===== src/rtl/mc_maindec.sv =====
// Multicycle MIPS main control FSM: sequences fetch/decode/execute/memory/writeback
// from the latched opcode and stalls memory states on mem_ready.
package mipspkg;

  typedef enum logic [5:0] {
    Rtyp  = 6'h00,
    J     = 6'h02,
    BEQZ  = 6'h04,
    ADDI  = 6'h08,
    ADDIU = 6'h09,
    SLTI  = 6'h0a,
    ANDI  = 6'h0c,
    ORI   = 6'h0d,
    XORI  = 6'h0e,
    LUI   = 6'h0f,
    SUBI  = 6'h18,
    LW    = 6'h23,
    SW    = 6'h2b
  } op_t;

  // Registered control word; fetch/memwrite are qualified by mem_ready at the outputs.
  typedef struct packed {
    logic       pcwrite;
    logic       fetch;
    logic       branch;
    logic       iord;
    logic       memwrite;
    logic       memtoreg;
    logic       regdst;
    logic       regwrite;
    logic       alusrca;
    logic [1:0] alusrcb;
    logic [1:0] pcsrc;
    logic       zeroextend;
    logic [3:0] aluop;
    logic       illegal_op;
  } ctrl_t;

endpackage

module mc_maindec
  import mipspkg::*;
#(
  parameter int ALUOP_W     = 4,
  parameter int MEM_WAIT_EN = 1,
  parameter int STATE_W     = 4
) (
  input  logic               clk,
  input  logic               reset,
  input  op_t                op,
  input  logic               mem_ready,
  output logic               pcwrite,
  output logic               branch,
  output logic               iord,
  output logic               irwrite,
  output logic               memwrite,
  output logic               memtoreg,
  output logic               regdst,
  output logic               regwrite,
  output logic               alusrca,
  output logic [1:0]         alusrcb,
  output logic [1:0]         pcsrc,
  output logic               zeroextend,
  output logic [ALUOP_W-1:0] aluopout,
  output logic               illegal_op,
  output logic [STATE_W-1:0] state_out
);

  if (ALUOP_W < 4) begin : g_bad_aluop_w
    $error("mc_maindec: ALUOP_W must be at least 4");
  end
  if (STATE_W < 4) begin : g_bad_state_w
    $error("mc_maindec: STATE_W must be at least 4");
  end

  typedef enum logic [3:0] {
    FETCH   = 4'd0,
    DECODE  = 4'd1,
    MEMADR  = 4'd2,
    MEMRD   = 4'd3,
    MEMWB   = 4'd4,
    MEMWR   = 4'd5,
    EXECUTE = 4'd6,
    ALUWB   = 4'd7,
    IMMEX   = 4'd8,
    IMMWB   = 4'd9,
    BRANCH  = 4'd10,
    JUMP    = 4'd11,
    ILLEGAL = 4'd12
  } state_t;

  localparam logic [3:0] ALU_ADD  = 4'b0000;
  localparam logic [3:0] ALU_SUB  = 4'b0001;
  localparam logic [3:0] ALU_SLT  = 4'b0010;
  localparam logic [3:0] ALU_AND  = 4'b0100;
  localparam logic [3:0] ALU_OR   = 4'b0101;
  localparam logic [3:0] ALU_XOR  = 4'b0110;
  localparam logic [3:0] ALU_LUI  = 4'b0111;
  localparam logic [3:0] ALU_FUNC = 4'b1111;

  function automatic logic [3:0] imm_aluop(input op_t o);
    logic [3:0] a;
    a = ALU_ADD;
    case (o)
      ADDI, ADDIU: a = ALU_ADD;
      SUBI:        a = ALU_SUB;
      SLTI:        a = ALU_SLT;
      ANDI:        a = ALU_AND;
      ORI:         a = ALU_OR;
      XORI:        a = ALU_XOR;
      LUI:         a = ALU_LUI;
      default:     a = ALU_ADD;
    endcase
    return a;
  endfunction

  function automatic logic imm_zext(input op_t o);
    return (o == ANDI) || (o == ORI) || (o == XORI) || (o == LUI);
  endfunction

  function automatic ctrl_t ctrl_of(input state_t s, input op_t o);
    ctrl_t c;
    c = '0;
    case (s)
      FETCH: begin
        c.fetch   = 1'b1;
        c.alusrcb = 2'b01;
        c.aluop   = ALU_ADD;
      end
      DECODE: begin
        c.alusrcb = 2'b11;
        c.aluop   = ALU_ADD;
      end
      MEMADR: begin
        c.alusrca = 1'b1;
        c.alusrcb = 2'b10;
        c.aluop   = ALU_ADD;
      end
      MEMRD: c.iord = 1'b1;
      MEMWB: begin
        c.regwrite = 1'b1;
        c.memtoreg = 1'b1;
      end
      MEMWR: begin
        c.iord     = 1'b1;
        c.memwrite = 1'b1;
      end
      EXECUTE: begin
        c.alusrca = 1'b1;
        c.aluop   = ALU_FUNC;
      end
      ALUWB: begin
        c.regwrite = 1'b1;
        c.regdst   = 1'b1;
      end
      IMMEX: begin
        c.alusrca    = 1'b1;
        c.alusrcb    = 2'b10;
        c.aluop      = imm_aluop(o);
        c.zeroextend = imm_zext(o);
      end
      // Keep extend mode and ALU op stable through writeback.
      IMMWB: begin
        c.regwrite   = 1'b1;
        c.aluop      = imm_aluop(o);
        c.zeroextend = imm_zext(o);
      end
      BRANCH: begin
        c.alusrca = 1'b1;
        c.aluop   = ALU_SUB;
        c.branch  = 1'b1;
        c.pcsrc   = 2'b01;
      end
      JUMP: begin
        c.pcwrite = 1'b1;
        c.pcsrc   = 2'b10;
      end
      ILLEGAL: c.illegal_op = 1'b1;
      default: c = '0;
    endcase
    return c;
  endfunction

  state_t state, nxt;
  op_t    op_q, op_nxt;
  ctrl_t  ctrl_q;
  logic   rdy;
  logic   en;

  assign rdy    = (MEM_WAIT_EN != 0) ? mem_ready : 1'b1;
  assign op_nxt = (state == DECODE) ? op : op_q;

  always_comb begin
    nxt = FETCH;
    case (state)
      FETCH: nxt = rdy ? DECODE : FETCH;
      DECODE: begin
        case (op)
          LW, SW:                                    nxt = MEMADR;
          Rtyp:                                      nxt = EXECUTE;
          ADDI, ADDIU, SUBI, SLTI, ANDI, ORI, XORI, LUI: nxt = IMMEX;
          BEQZ:                                      nxt = BRANCH;
          J:                                         nxt = JUMP;
          default:                                   nxt = ILLEGAL;
        endcase
      end
      MEMADR:  nxt = (op_q == LW) ? MEMRD : MEMWR;
      MEMRD:   nxt = rdy ? MEMWB : MEMRD;
      MEMWR:   nxt = rdy ? FETCH : MEMWR;
      EXECUTE: nxt = ALUWB;
      IMMEX:   nxt = IMMWB;
      default: nxt = FETCH;
    endcase
  end

  // Control word is registered alongside the state it belongs to.
  always_ff @(posedge clk) begin
    if (!reset) begin
      state  <= FETCH;
      op_q   <= Rtyp;
      ctrl_q <= ctrl_of(FETCH, Rtyp);
    end else begin
      state  <= nxt;
      op_q   <= op_nxt;
      ctrl_q <= ctrl_of(nxt, op_nxt);
    end
  end

  // Reset low or a corrupted state encoding silences every output.
  assign en = reset && (state <= ILLEGAL);

  assign pcwrite    = en & (ctrl_q.pcwrite | (ctrl_q.fetch & rdy));
  assign irwrite    = en & ctrl_q.fetch & rdy;
  assign memwrite   = en & ctrl_q.memwrite & rdy;
  assign branch     = en & ctrl_q.branch;
  assign iord       = en & ctrl_q.iord;
  assign memtoreg   = en & ctrl_q.memtoreg;
  assign regdst     = en & ctrl_q.regdst;
  assign regwrite   = en & ctrl_q.regwrite;
  assign alusrca    = en & ctrl_q.alusrca;
  assign alusrcb    = en ? ctrl_q.alusrcb : 2'b00;
  assign pcsrc      = en ? ctrl_q.pcsrc : 2'b00;
  assign zeroextend = en & ctrl_q.zeroextend;
  assign illegal_op = en & ctrl_q.illegal_op;
  assign aluopout   = en ? ALUOP_W'(ctrl_q.aluop) : '0;
  assign state_out  = en ? STATE_W'(state) : '0;

endmodule


===== config.mk =====
export PLATFORM = asap7
export DESIGN_NAME = mc_maindec
export DESIGN_NICKNAME = d
export VERILOG_FILES = /design/src/rtl/mc_maindec.sv
export SDC_FILE = /design/constraint.sdc
export NUM_CORES = 1
export LEC_CHECK = 0
export BUFFER_PORTS_ARGS = -buffer_cell BUFx4_ASAP7_75t_R
export CORE_UTILIZATION = 44
export CORNER = BC
export DETAILED_ROUTE_END_ITERATION = 6
export PLACE_DENSITY_LB_ADDON = 0.08
export SETUP_SLACK_MARGIN = 20.0
export SLEW_MARGIN = 20
export SYNTH_ARGS = -nofsm -noshare
export SYNTH_HDL_FRONTEND = slang
export SYNTH_SLANG_ARGS = --single-unit

===== constraint.sdc =====
# times in ps, capacitances in fF
create_clock -name clk -period 290 [get_ports clk]
set_clock_uncertainty 15 [all_clocks]
set_input_delay 43.5 -clock clk [delete_from_list [all_inputs] [get_ports clk]]
set_output_delay 43.5 -clock clk [all_outputs]
set_load 10 [all_outputs]

==> results of run 1 <==
-- cell type report --
type | instances | area (um^2) | area share
Clock buffer | 8 | 0.9040 | 0.02971
Multi-Input combinational cell | 140 | 14.67 | 0.4820
Sequential cell | 29 | 8.515 | 0.2798
Inverter | 19 | 0.8456 | 0.02779
Timing Repair Buffer | 39 | 3.922 | 0.1289
Tap cell | 54 | 1.575 | 0.05175
-- layout by cell type, fill, tap and decap left out, types with 2 or more instances in the layout --
cell,instances
XNOR2x2,2
BUFx3,7
DFFHQNx2,4
AND4x2,2
OR5x1,2
AO32x1,3
BUFx12,2
OR4x1,4
DFFHQNx1,25
NAND2x1,9
BUFx4,31
AOI211x1,2
AND3x1,17
AOI21x1,3
BUFx2,6
AO21x1,9
AND4x1,7
OA21x2,6
AO31x2,2
AO211x2,2
AND2x2,14
OA31x2,2
OR3x1,6
AO21x2,4
NAND2x2,2
OR2x2,9
NOR2x1,23
OA211x2,4
INVx1,18
-- final timing paths --
check,start,to,cells past startpoint
setup / recovery,state[3]$_SDFF_PN0_,pcwrite,7
hold / removal,op[3],op_q[3]$_SDFF_PN0_,2
setup reg to reg,state[2]$_SDFF_PN0_,ctrl_q[3]$_SDFF_PN0_,7
hold reg to reg,op_q[1]$_SDFF_PN0_,op_q[1]$_SDFF_PN0_,2
-- worst max-delay path, stage by stage, from the launching register on --
cell      delay [ps]
DFFHQNx2          45
OR2x2             21
AO21x2            23
NAND2x2           13
INVx2              8
AND3x2            15
AO21x2            17
BUFx4             25
-- layer usage --
| metal | track usage | part of all wire | vias to the layer above |
|---|---|---|---|
| M7 | 0 | 0 | - |
| M6 | 0 | 0 | 0 |
| M5 | 0.01967 | 0.026 | 0 |
| M4 | 0.02940 | 0.090 | 15 |
| M3 | 0.1334 | 0.48 | 81 |
| M2 | 0.1372 | 0.40 | 950 |
| M1 | - | - | 759 |
-- where the power goes --
group	total, mW	leakage, nW	internal [mW]	switching, mW
sequential	0.183	4.88	0.175	0.00803
clock	0.126	0.718	0.0738	0.0519
combinational	0.179	14.4	0.0783	0.101
-- state kept, by name (all words and copies together) (netlist names) --
signal  flops
ctrl_q     19
op_q        6
state       4
-- synth_stat cells --
| cell type | number |
|---|---|
| OA21x2 | 6 |
| AO22x1 | 1 |
| AOI211x1 | 2 |
| AO21x1 | 11 |
| AOI21x1 | 3 |
| NOR2x1 | 23 |
| OR2x2 | 9 |
| OA211x2 | 4 |
| AND3x1 | 18 |
| AND2x2 | 14 |
| NAND3x1 | 1 |
| AND5x2 | 1 |
| AO21x2 | 2 |
| OA31x2 | 2 |
| AND5x1 | 1 |
| NAND2x1 | 10 |
| DFFHQNx1 | 29 |
| AO221x1 | 1 |
| XNOR2x2 | 2 |
| AO31x2 | 2 |
| AND4x2 | 2 |
| AO32x1 | 3 |
| INVx1 | 19 |
| OR4x1 | 4 |
| AND4x1 | 7 |
| OR5x1 | 2 |
| OR3x1 | 6 |
| BUFx2 | 8 |
| AO211x2 | 2 |
| BUFx6f | 5 |
| NAND2x2 | 1 |
-- cells by family (layout without fill, tap and decap cells) --
logic type,Yosys count,after routing,share of synthesized area
buffers and inverters,32,66,0.08517
AOI/OAI and AO/OA,39,39,0.1964
DFF,29,29,0.3360
and+or+nand+nor,99,99,0.3696
xor gates and xnor gates,2,2,0.01275
-- what timing repair did --
action / in CTS / in global routing
setup buffers: 3 / 0
endpoints found under the setup margin: 19 / 15
pin swaps: 0 / 1
resized for setup: 4 / 6
hold buffers: 0 / 0
-- through the flow --
| stage | hold slack (ps) | area, um^2 | util | setup WS (ps) | total power [mW] |
|---|---|---|---|---|---|
| finish | 18.95 | 30.43 | 0.5561 | 27.56 | 0.4882 |
| floorplan | 32.81 | 25.19 | - | 30.99 | 0.3386 |
| global route | 16.91 | 30.43 | 0.5561 | 21.31 | 0.5013 |
| CTS | 18.56 | 30.30 | 0.5537 | 20.70 | 0.4882 |
| detailed placement | 36.32 | 29.06 | 0.5310 | 36.43 | 0.3622 |
| global placement | 37.48 | 29.06 | 0.5310 | 35.38 | 0.3615 |
==> results by group, run 1 <==
Floorplanning
  – Die footprint: approximately 91 um^2
  – Horiz. Die Dim: about 9.6 um
  – Initial core utilization: 0.4599
  – Core box area: around 55 um^2
  – Core Rows: 27
  – Die height: around 9.6 um
  – # IOs: 32

Synthesis
  – Cell variety after synth: 31
  – Average size of a mapped cell: ~0.13 um^2
  – Register bit count reported by yosys: 29
  – Top cell type by total area after synthesis: DFFHQNx1
  – Top cells by area, synth: DFFHQNx1, NOR2x1, AND3x1
  – Syn Std Cell Area: roughly 25 um^2
  – Gate Count Post-Synth: about 200
  – Ys Warns: 1
  – Fraction of the yosys area taken by sequential cells: 0.3360
  – Proportion of netlist area held by the largest area contributor: 0.3360
  – Post-Syn Nets: 210

Drt
  – Wire per inst: around 1.6 um
  – 1st-iter DRT viols: 18
  – Final wirelength: between 400 and 500 um
  – Vias per Instance: 6.246
  – M3 wire len: 227 um
  – M4 wire length: around 42 um
  – Routed length on M2: around 190 um
  – DR vias: between 1500 and 2000
  – Initial DRT Pass Iterations: 2
  – Number of remaining DRC errors: 0
  – Final ANT Viol Nets: 0

Placement
  – I/O Buffers: 31
  – Placed insts: ~280
  – GPL Wtd Cong: between 0.5 and 0.6
  – HPWL after DPL: ~370 um

Global routing
  – Total GRT Usage: 0.06599
  – GRT overflow: 0
  – First-pass GRT wire length: 755 um
  – Vias in the first global route: about 1700
  – Largest net degree at the start of global routing: 23

Cells and area
  – Layout fillers: a little under 300
  – Fin nets: approximately 240
  – Layout Area Growth over Synthesis: 20.92%
  – Final cell count without fillers: roughly 290
  – Ant diodes: 0
  – Layout cell share with drive strength beyond 1: 0.4383

Setup path
  – Reg2reg setup slack: about 43 ps
  – Setup Crit Path Kind: flop to output pin
  – Setup crit end kind: output pin
  – Critical Path RT: 232 ps
  – Arr. time, crit path: 204 ps
  – Max FO, Critical Path: 3
  – Worst setup SP type: flop

Clock tree
  – Clk sinks: 29
  – Worst skew pair latency: between 30 and 40 ps
  – Maximum buffer depth of the clock tree: 2
  – Clock buffer count from CTS: 5
  – CTS tree: done
  – Htree depth: 2
  – Worst-path clk slew: a little over 20 ps
  – Root buf cell: BUFx2

Outcome
  – Outcome: complete, no violations

Timing
  – RSZ-0062 raised after global routing: false
  – Final setup TNS: 0 ps
  – Finish-stage setup viols: 0
  – Tmin final: 262.4 ps
  – Slew headroom: 0.7669
  – Achievable Freq: about 3.8 GHz
  – Slew Limit Fails: 0
  – Hold Violations, Final: 0
  – Final cycle utilization of the critical path: 0.9050
  – Worst slew pin tran: approximately 75 ps

Pwr
  – PD cells: 16050 nW/um^2
  – P_leak: around 20 nW
  – VDD IR max: around 2700 uV

Min path
  – Hold WC Path Type: input pin to flop

Run
  – Maxcap violations: 0
(Power assumes the default switching activity.)
==> inputs of run 2 (changes only) <==
Settings changed: CORE_MARGIN set to 2.
==> results by group, run 2 (same netlist as run 1, synthesis figures left out) <==
Run
  – Maxcap violations: 0 (unchanged)

Cells and area
  – Layout cell share with drive strength beyond 1: 0.4249 (was 0.4383)
  – Fin nets: 241 (was 243)
  – Regs by FF count: ctrl_q (19), op_q (6), state (4) (unchanged)
  – Max reg flops: 19 (unchanged)
  – Layout Area Growth over Synthesis: 19.87% (was 20.92%)
  – Leading cell type in the layout, fill and taps excluded: BUFx4 (unchanged)
  – Ant diodes: 0 (unchanged)
  – Biggest register: ctrl_q (unchanged)
  – Most frequent cells in the layout: BUFx4, DFFHQNx1, NOR2x1 (unchanged)
  – Final Instance Area: 30.17 um^2 (was 30.43 um^2)

Floorplanning
  – Horiz. Die Dim: 11.56 um (was 9.562 um)
  – Initial core utilization: 0.4599 (unchanged)
  – Core Rows: 27 (unchanged)
  – Die footprint: 133.7 um^2 (was 91.43 um^2)
  – Die height: 11.56 um (was 9.562 um)
  – # IOs: 32 (unchanged)
  – Core box area: 54.72 um^2 (unchanged)

Setup path
  – Worst setup SP type: flop (unchanged)
  – CP peak stage delay: 44 ps (was 45 ps)
  – Max FO, Critical Path: 3 (unchanged)
  – Crit-path slowest cell: DFFHQNx2 (unchanged)
  – Arr. time, crit path: 202 ps (was 204 ps)
  – Setup crit end kind: output pin (unchanged)
  – Setup Crit Path Kind: flop to output pin (unchanged)
  – Critical Path RT: 232 ps (about the same)
  – Crit path top cell by count: AO21x2 (unchanged)
  – Crit path cell chain: OR2x2 -> AO21x2 -> NAND2x2 -> INVx1 -> AND3x2 -> AO21x2 -> BUFx4f (was OR2x2 -> AO21x2 -> NAND2x2 -> INVx2 -> AND3x2 -> AO21x2 -> BUFx4)

Drt
  – Final ANT Viol Nets: 0 (unchanged)
  – Vias per Instance: 6.188 (was 6.246)
  – DR vias: 1776 (was 1805)
  – 1st-iter DRT viols: 65 (was 18)
  – Wire per inst: 1.770 um (was 1.623 um)
  – Final wirelength: 508 um (was 469 um)
  – Number of remaining DRC errors: 0 (unchanged)
  – Initial DRT Pass Iterations: 3 (was 2)

Global routing
  – Largest net degree at the start of global routing: 23 (unchanged)
  – Vias in the first global route: 1691 (was 1665)
  – First-pass GRT wire length: 811 um (was 755 um)
  – Total GRT Usage: 0.04582 (was 0.06599)
  – GRT overflow: 0 (unchanged)

Timing
  – Achievable Freq: 3.837 GHz (was 3.810 GHz)
  – Slew headroom: 0.7723 (was 0.7669)
  – Finish-stage setup viols: 0 (unchanged)
  – Tmin final: 260.6 ps (was 262.4 ps)
  – Worst slew pin tran: 72.87 ps (was 74.60 ps)
  – Hold Violations, Final: 0 (unchanged)
  – Final setup TNS: 0 ps (unchanged)
  – RSZ-0062 raised after global routing: false (unchanged)
  – Slew Limit Fails: 0 (unchanged)
  – Final cycle utilization of the critical path: 0.8986 (was 0.9050)

Min path
  – Hold WC Path Type: input pin to flop (unchanged)

Clock tree
  – CTS tree: done (unchanged)
  – Worst-path clk slew: 22 ps (was 21 ps)
  – Hold-fix buffers, CTS: 0 (unchanged)
  – Clk sinks: 29 (unchanged)
  – Maximum buffer depth of the clock tree: 2 (unchanged)
  – Htree depth: 2 (unchanged)
  – Root buf cell: BUFx2 (unchanged)
  – Worst skew pair latency: 37 ps (was 36 ps)
  – Clock buffer count from CTS: 5 (unchanged)

Placement
  – GPL Wtd Cong: 0.5096 (was 0.5137)
  – Area after DPL: 29.06 um^2 (unchanged)
  – HPWL after DPL: 415.5 um (was 368.3 um)
  – I/O Buffers: 31 (unchanged)

Pwr
  – VDD IR max: 3932 uV (was 2695 uV)
  – P_leak: 19.63 nW (was 19.96 nW)
  – PD cells: 15810 nW/um^2 (was 16050 nW/um^2)

Outcome
  – Outcome: complete, no violations (unchanged)
-- run 2: routing by layer --
metal  GRT usage  vias up  wire length, um
M5       0.01243        0               10
M7             0        -                0
M6             0        0                0
M3       0.09216       89              249
M4       0.01712       18               37
M2        0.1001      914              210
M1             -      755                -
-- run 2: critical path: cells and delay by family (launching register included) --
kind	cells	cell delay [ps]
DFF	1	44
AOI/OAI and AO/OA	2	41
and+or+nand+nor	3	49
buffers and inverters	2	29
-- run 2: path summary, 6_finish.rpt --
path	start	endpoint	slack, ps	cells after the start
setup / recovery	state[2]$_SDFF_PN0_	pcwrite	29	7
hold / removal	op[3]	op_q[3]$_SDFF_PN0_	19	2
setup reg to reg	state[0]$_SDFF_PN0_	ctrl_q[1]$_SDFF_PN0_	44	6
hold reg to reg	op_q[1]$_SDFF_PN0_	op_q[1]$_SDFF_PN0_	40	2
-- run 2: final cells by class --
class | count | area [um^2]
Inverter | 19 | 0.8311
Fill cell | 283 | 24.55
Sequential cell | 29 | 8.500
Clock buffer | 8 | 0.8311
Multi-Input combinational cell | 140 | 14.67
Timing Repair Buffer | 37 | 3.762
Tap cell | 54 | 1.575
-- run 2: metrics by stage --
step,cells,power [mW],hold WS [ps],setup WS (ps),util
after floorplan,201,0.3386,32.81,30.99,-
after global placement,278,0.3624,37.59,37.96,0.5310
after detailed placement,278,0.3636,38.66,37.98,0.5310
after CTS,287,0.4772,18.03,20.35,0.5489
after global routing,287,0.4896,16.82,22.02,0.5513
final,287,0.4768,18.62,29.40,0.5513
-- run 2: power by group --
part           leakage (nW)  switching, mW  internal (mW)  total, mW
Sequential             4.84        0.00978          0.175      0.185
Combinational          14.2         0.0993         0.0761      0.175
Clock                 0.620         0.0541         0.0628      0.117
-- run 2: repair_timing --
item / in CTS / in global routing
endpoints found under the hold margin: 0 / 0
endpoints found under the setup margin: 19 / 17
pin swaps: 0 / 1
cloned: 0 / 0
resized for setup: 3 / 5
setup buffers: 1 / 0
==> inputs of run 3 (changes only) <==
Settings changed: HOLD_SLACK_MARGIN set to 12.0.
Clock period 290 ps to 270 ps, I/O delays scaled along.
==> results by group, run 3 (same netlist as run 1, synthesis figures left out) <==
Clock tree
  – Worst-path clk slew: 21 ps (was 22 ps)
  – Worst skew pair latency: 36 ps (was 37 ps)
  – Maximum buffer depth of the clock tree: 2 (unchanged)
  – Root buf cell: BUFx2 (unchanged)
  – Clock buffer count from CTS: 5 (unchanged)
  – Htree depth: 2 (unchanged)
  – CTS tree: done (unchanged)
  – Hold-fix buffers, CTS: 0 (unchanged)
  – Clk sinks: 29 (unchanged)

Pwr
  – Internal power: 0.3575 mW (was 0.3137 mW)
  – Sw Pwr: 0.1757 mW (was 0.1632 mW)
  – Comb pwr share: 0.376 (was 0.368)
  – PD cells: 16910 nW/um^2 (was 15810 nW/um^2)
  – Seq pwr share: 0.368 (was 0.387)
  – Sw Ratio: 0.3295 (was 0.3422)
  – Final Total Pwr: 0.5332 mW (was 0.4768 mW)
  – VDD IR max: 3210 uV (was 3932 uV)
  – P_leak: 21.70 nW (was 19.63 nW)
  – Clock power frac: 0.256 (was 0.245)

Floorplanning
  – # IOs: 32 (unchanged)
  – Die height: 11.56 um (unchanged)
  – Core Rows: 27 (unchanged)
  – Core box area: 54.72 um^2 (unchanged)
  – Die footprint: 133.7 um^2 (unchanged)
  – Initial core utilization: 0.4599 (unchanged)
  – Horiz. Die Dim: 11.56 um (unchanged)

Cells and area
  – Layout Area Growth over Synthesis: 25.26% (was 19.87%)
  – Biggest register: ctrl_q (unchanged)
  – Leading cell type in the layout, fill and taps excluded: DFFHQNx1 (was BUFx4)
  – Regs by FF count: ctrl_q (19), op_q (6), state (4) (unchanged)
  – Final cell count without fillers: 296 (was 287)
  – Final core utilization: 0.5761 (was 0.5513)
  – Fin nets: 250 (was 241)
  – Ant diodes: 0 (unchanged)
  – Layout cell share with drive strength beyond 1: 0.4504 (was 0.4249)
  – Most frequent cells in the layout: DFFHQNx1, NOR2x1, INVx1 (was BUFx4, DFFHQNx1, NOR2x1)
  – Final Instance Area: 31.52 um^2 (was 30.17 um^2)
  – Layout fillers: 269 (was 283)
  – Max reg flops: 19 (unchanged)

Setup path
  – Max FO, Critical Path: 3 (unchanged)
  – Crit path cell chain: OR2x2 -> AO21x2 -> NAND2x2 -> INVx2 -> AND3x2 -> AO21x2 -> BUFx6f (was OR2x2 -> AO21x2 -> NAND2x2 -> INVx1 -> AND3x2 -> AO21x2 -> BUFx4f)
  – Crit-path slowest cell: DFFHQNx1 (was DFFHQNx2)
  – Worst setup SP type: flop (unchanged)
  – Worst path top cell family by delay: simple AND/OR/NAND/NOR gates (unchanged)
  – Setup Crit Path Kind: flop to output pin (unchanged)
  – CP peak stage delay: 43 ps (was 44 ps)
  – Critical Path RT: 215 ps (was 232 ps)
  – Arr. time, crit path: 196 ps (was 202 ps)
  – WP buf/inv: 2 (unchanged)
  – Crit path top cell by count: AO21x2 (unchanged)
  – Setup crit end kind: output pin (unchanged)

Timing
  – WHS: 15.50 ps (was 18.62 ps)
  – Final cycle utilization of the critical path: 0.9297
  – Final WS setup: 18.98 ps (was 29.40 ps)
  – Slew Limit Fails: 0 (unchanged)
  – Slew headroom: 0.7638 (was 0.7723)
  – Final setup TNS: 0 ps (unchanged)
  – Finish-stage setup viols: 0 (unchanged)
  – RSZ-0062 raised after global routing: true (was false)
  – Worst slew pin tran: 75.57 ps (was 72.87 ps)
  – Hold Violations, Final: 0 (unchanged)
  – Achievable Freq: roughly 4 GHz
  – Tmin final: ~250 ps

Drt
  – DR vias: 1795 (was 1776)
  – Initial DRT Pass Iterations: 2 (was 3)
  – Routed length on M2: 214 um (was 210 um)
  – Wire per inst: 1.672 um (was 1.770 um)
  – Vias per Instance: 6.064 (was 6.188)
  – M3 wire len: 231 um (was 249 um)
  – M4 wire length: 39 um (was 37 um)
  – 1st-iter DRT viols: 44 (was 65)
  – Number of remaining DRC errors: 0 (unchanged)
  – Final ANT Viol Nets: 0 (unchanged)
  – Final wirelength: 495 um (was 508 um)
  – DR top layer: M5 (unchanged)

Placement
  – GPL Wtd Cong: 0.5038 (was 0.5096)
  – I/O Buffers: 31 (unchanged)
  – Placed insts: 282 (was 278)
  – Post-place setup slack: 24.38 ps (was 37.98 ps)
  – Area after DPL: 29.47 um^2 (was 29.06 um^2)
  – HPWL after DPL: 395.9 um (was 415.5 um)

Global routing
  – First-pass GRT wire length: 811 um (unchanged)
  – GRT overflow: 0 (unchanged)
  – Largest net degree at the start of global routing: 23 (unchanged)
  – Total GRT Usage: 0.04576 (was 0.04582)
  – Vias in the first global route: 1671 (was 1691)

Min path
  – Hold WC Path Type: input pin to flop (unchanged)

Outcome
  – Outcome: complete, no violations (unchanged)

Run
  – Maxcap violations: 0 (unchanged)
## run 3: area by class of cell
class                      count  area, um^2  share of cell area
multi-input combinational    140       14.67              0.4653
sequential                    29       8.500              0.2697
timing repair buffer          46       5.030              0.1596
tap                           54       1.575             0.04995
clock buffer                   8      0.9040             0.02868
inverter                      19      0.8456             0.02683
## run 3: power by group through the flow
stage / combinational [mW] / clock, mW / sequential [mW]
global placement: 0.188 / 0 / 0.206
floorplan: 0.162 / 0 / 0.202
global route: 0.208 / 0.143 / 0.197
detailed placement: 0.188 / 0 / 0.206
finish: 0.200 / 0.136 / 0.196
CTS: 0.200 / 0.137 / 0.196
## run 3: path summary, 6_finish.rpt
kind | startpoint | endpoint | slack, ps | cells past startpoint
max | state[3]$_SDFF_PN0_ | pcwrite | 19 | 7
min reg2reg | op_q[1]$_SDFF_PN0_ | op_q[1]$_SDFF_PN0_ | 39 | 2
min | op[3] | op_q[3]$_SDFF_PN0_ | 16 | 2
max reg2reg | state[2]$_SDFF_PN0_ | ctrl_q[3]$_SDFF_PN0_ | 32 | 7
## run 3: timing repair
| action | in CTS | in global routing |
|---|---|---|
| setup buffers | 5 | 0 |
| resized for setup | 13 | 20 |
| setup endpoints to repair | 19 | 17 |
| pin swaps | 3 | 0 |
| cloned | 1 | 0 |
## run 3: routing by layer
layer	up-vias	GRT usage
M4	15	0.01741
M7	-	0
M2	919	0.1054
M3	88	0.08810
M5	0	0.01092
M6	0	0
M1	773	-
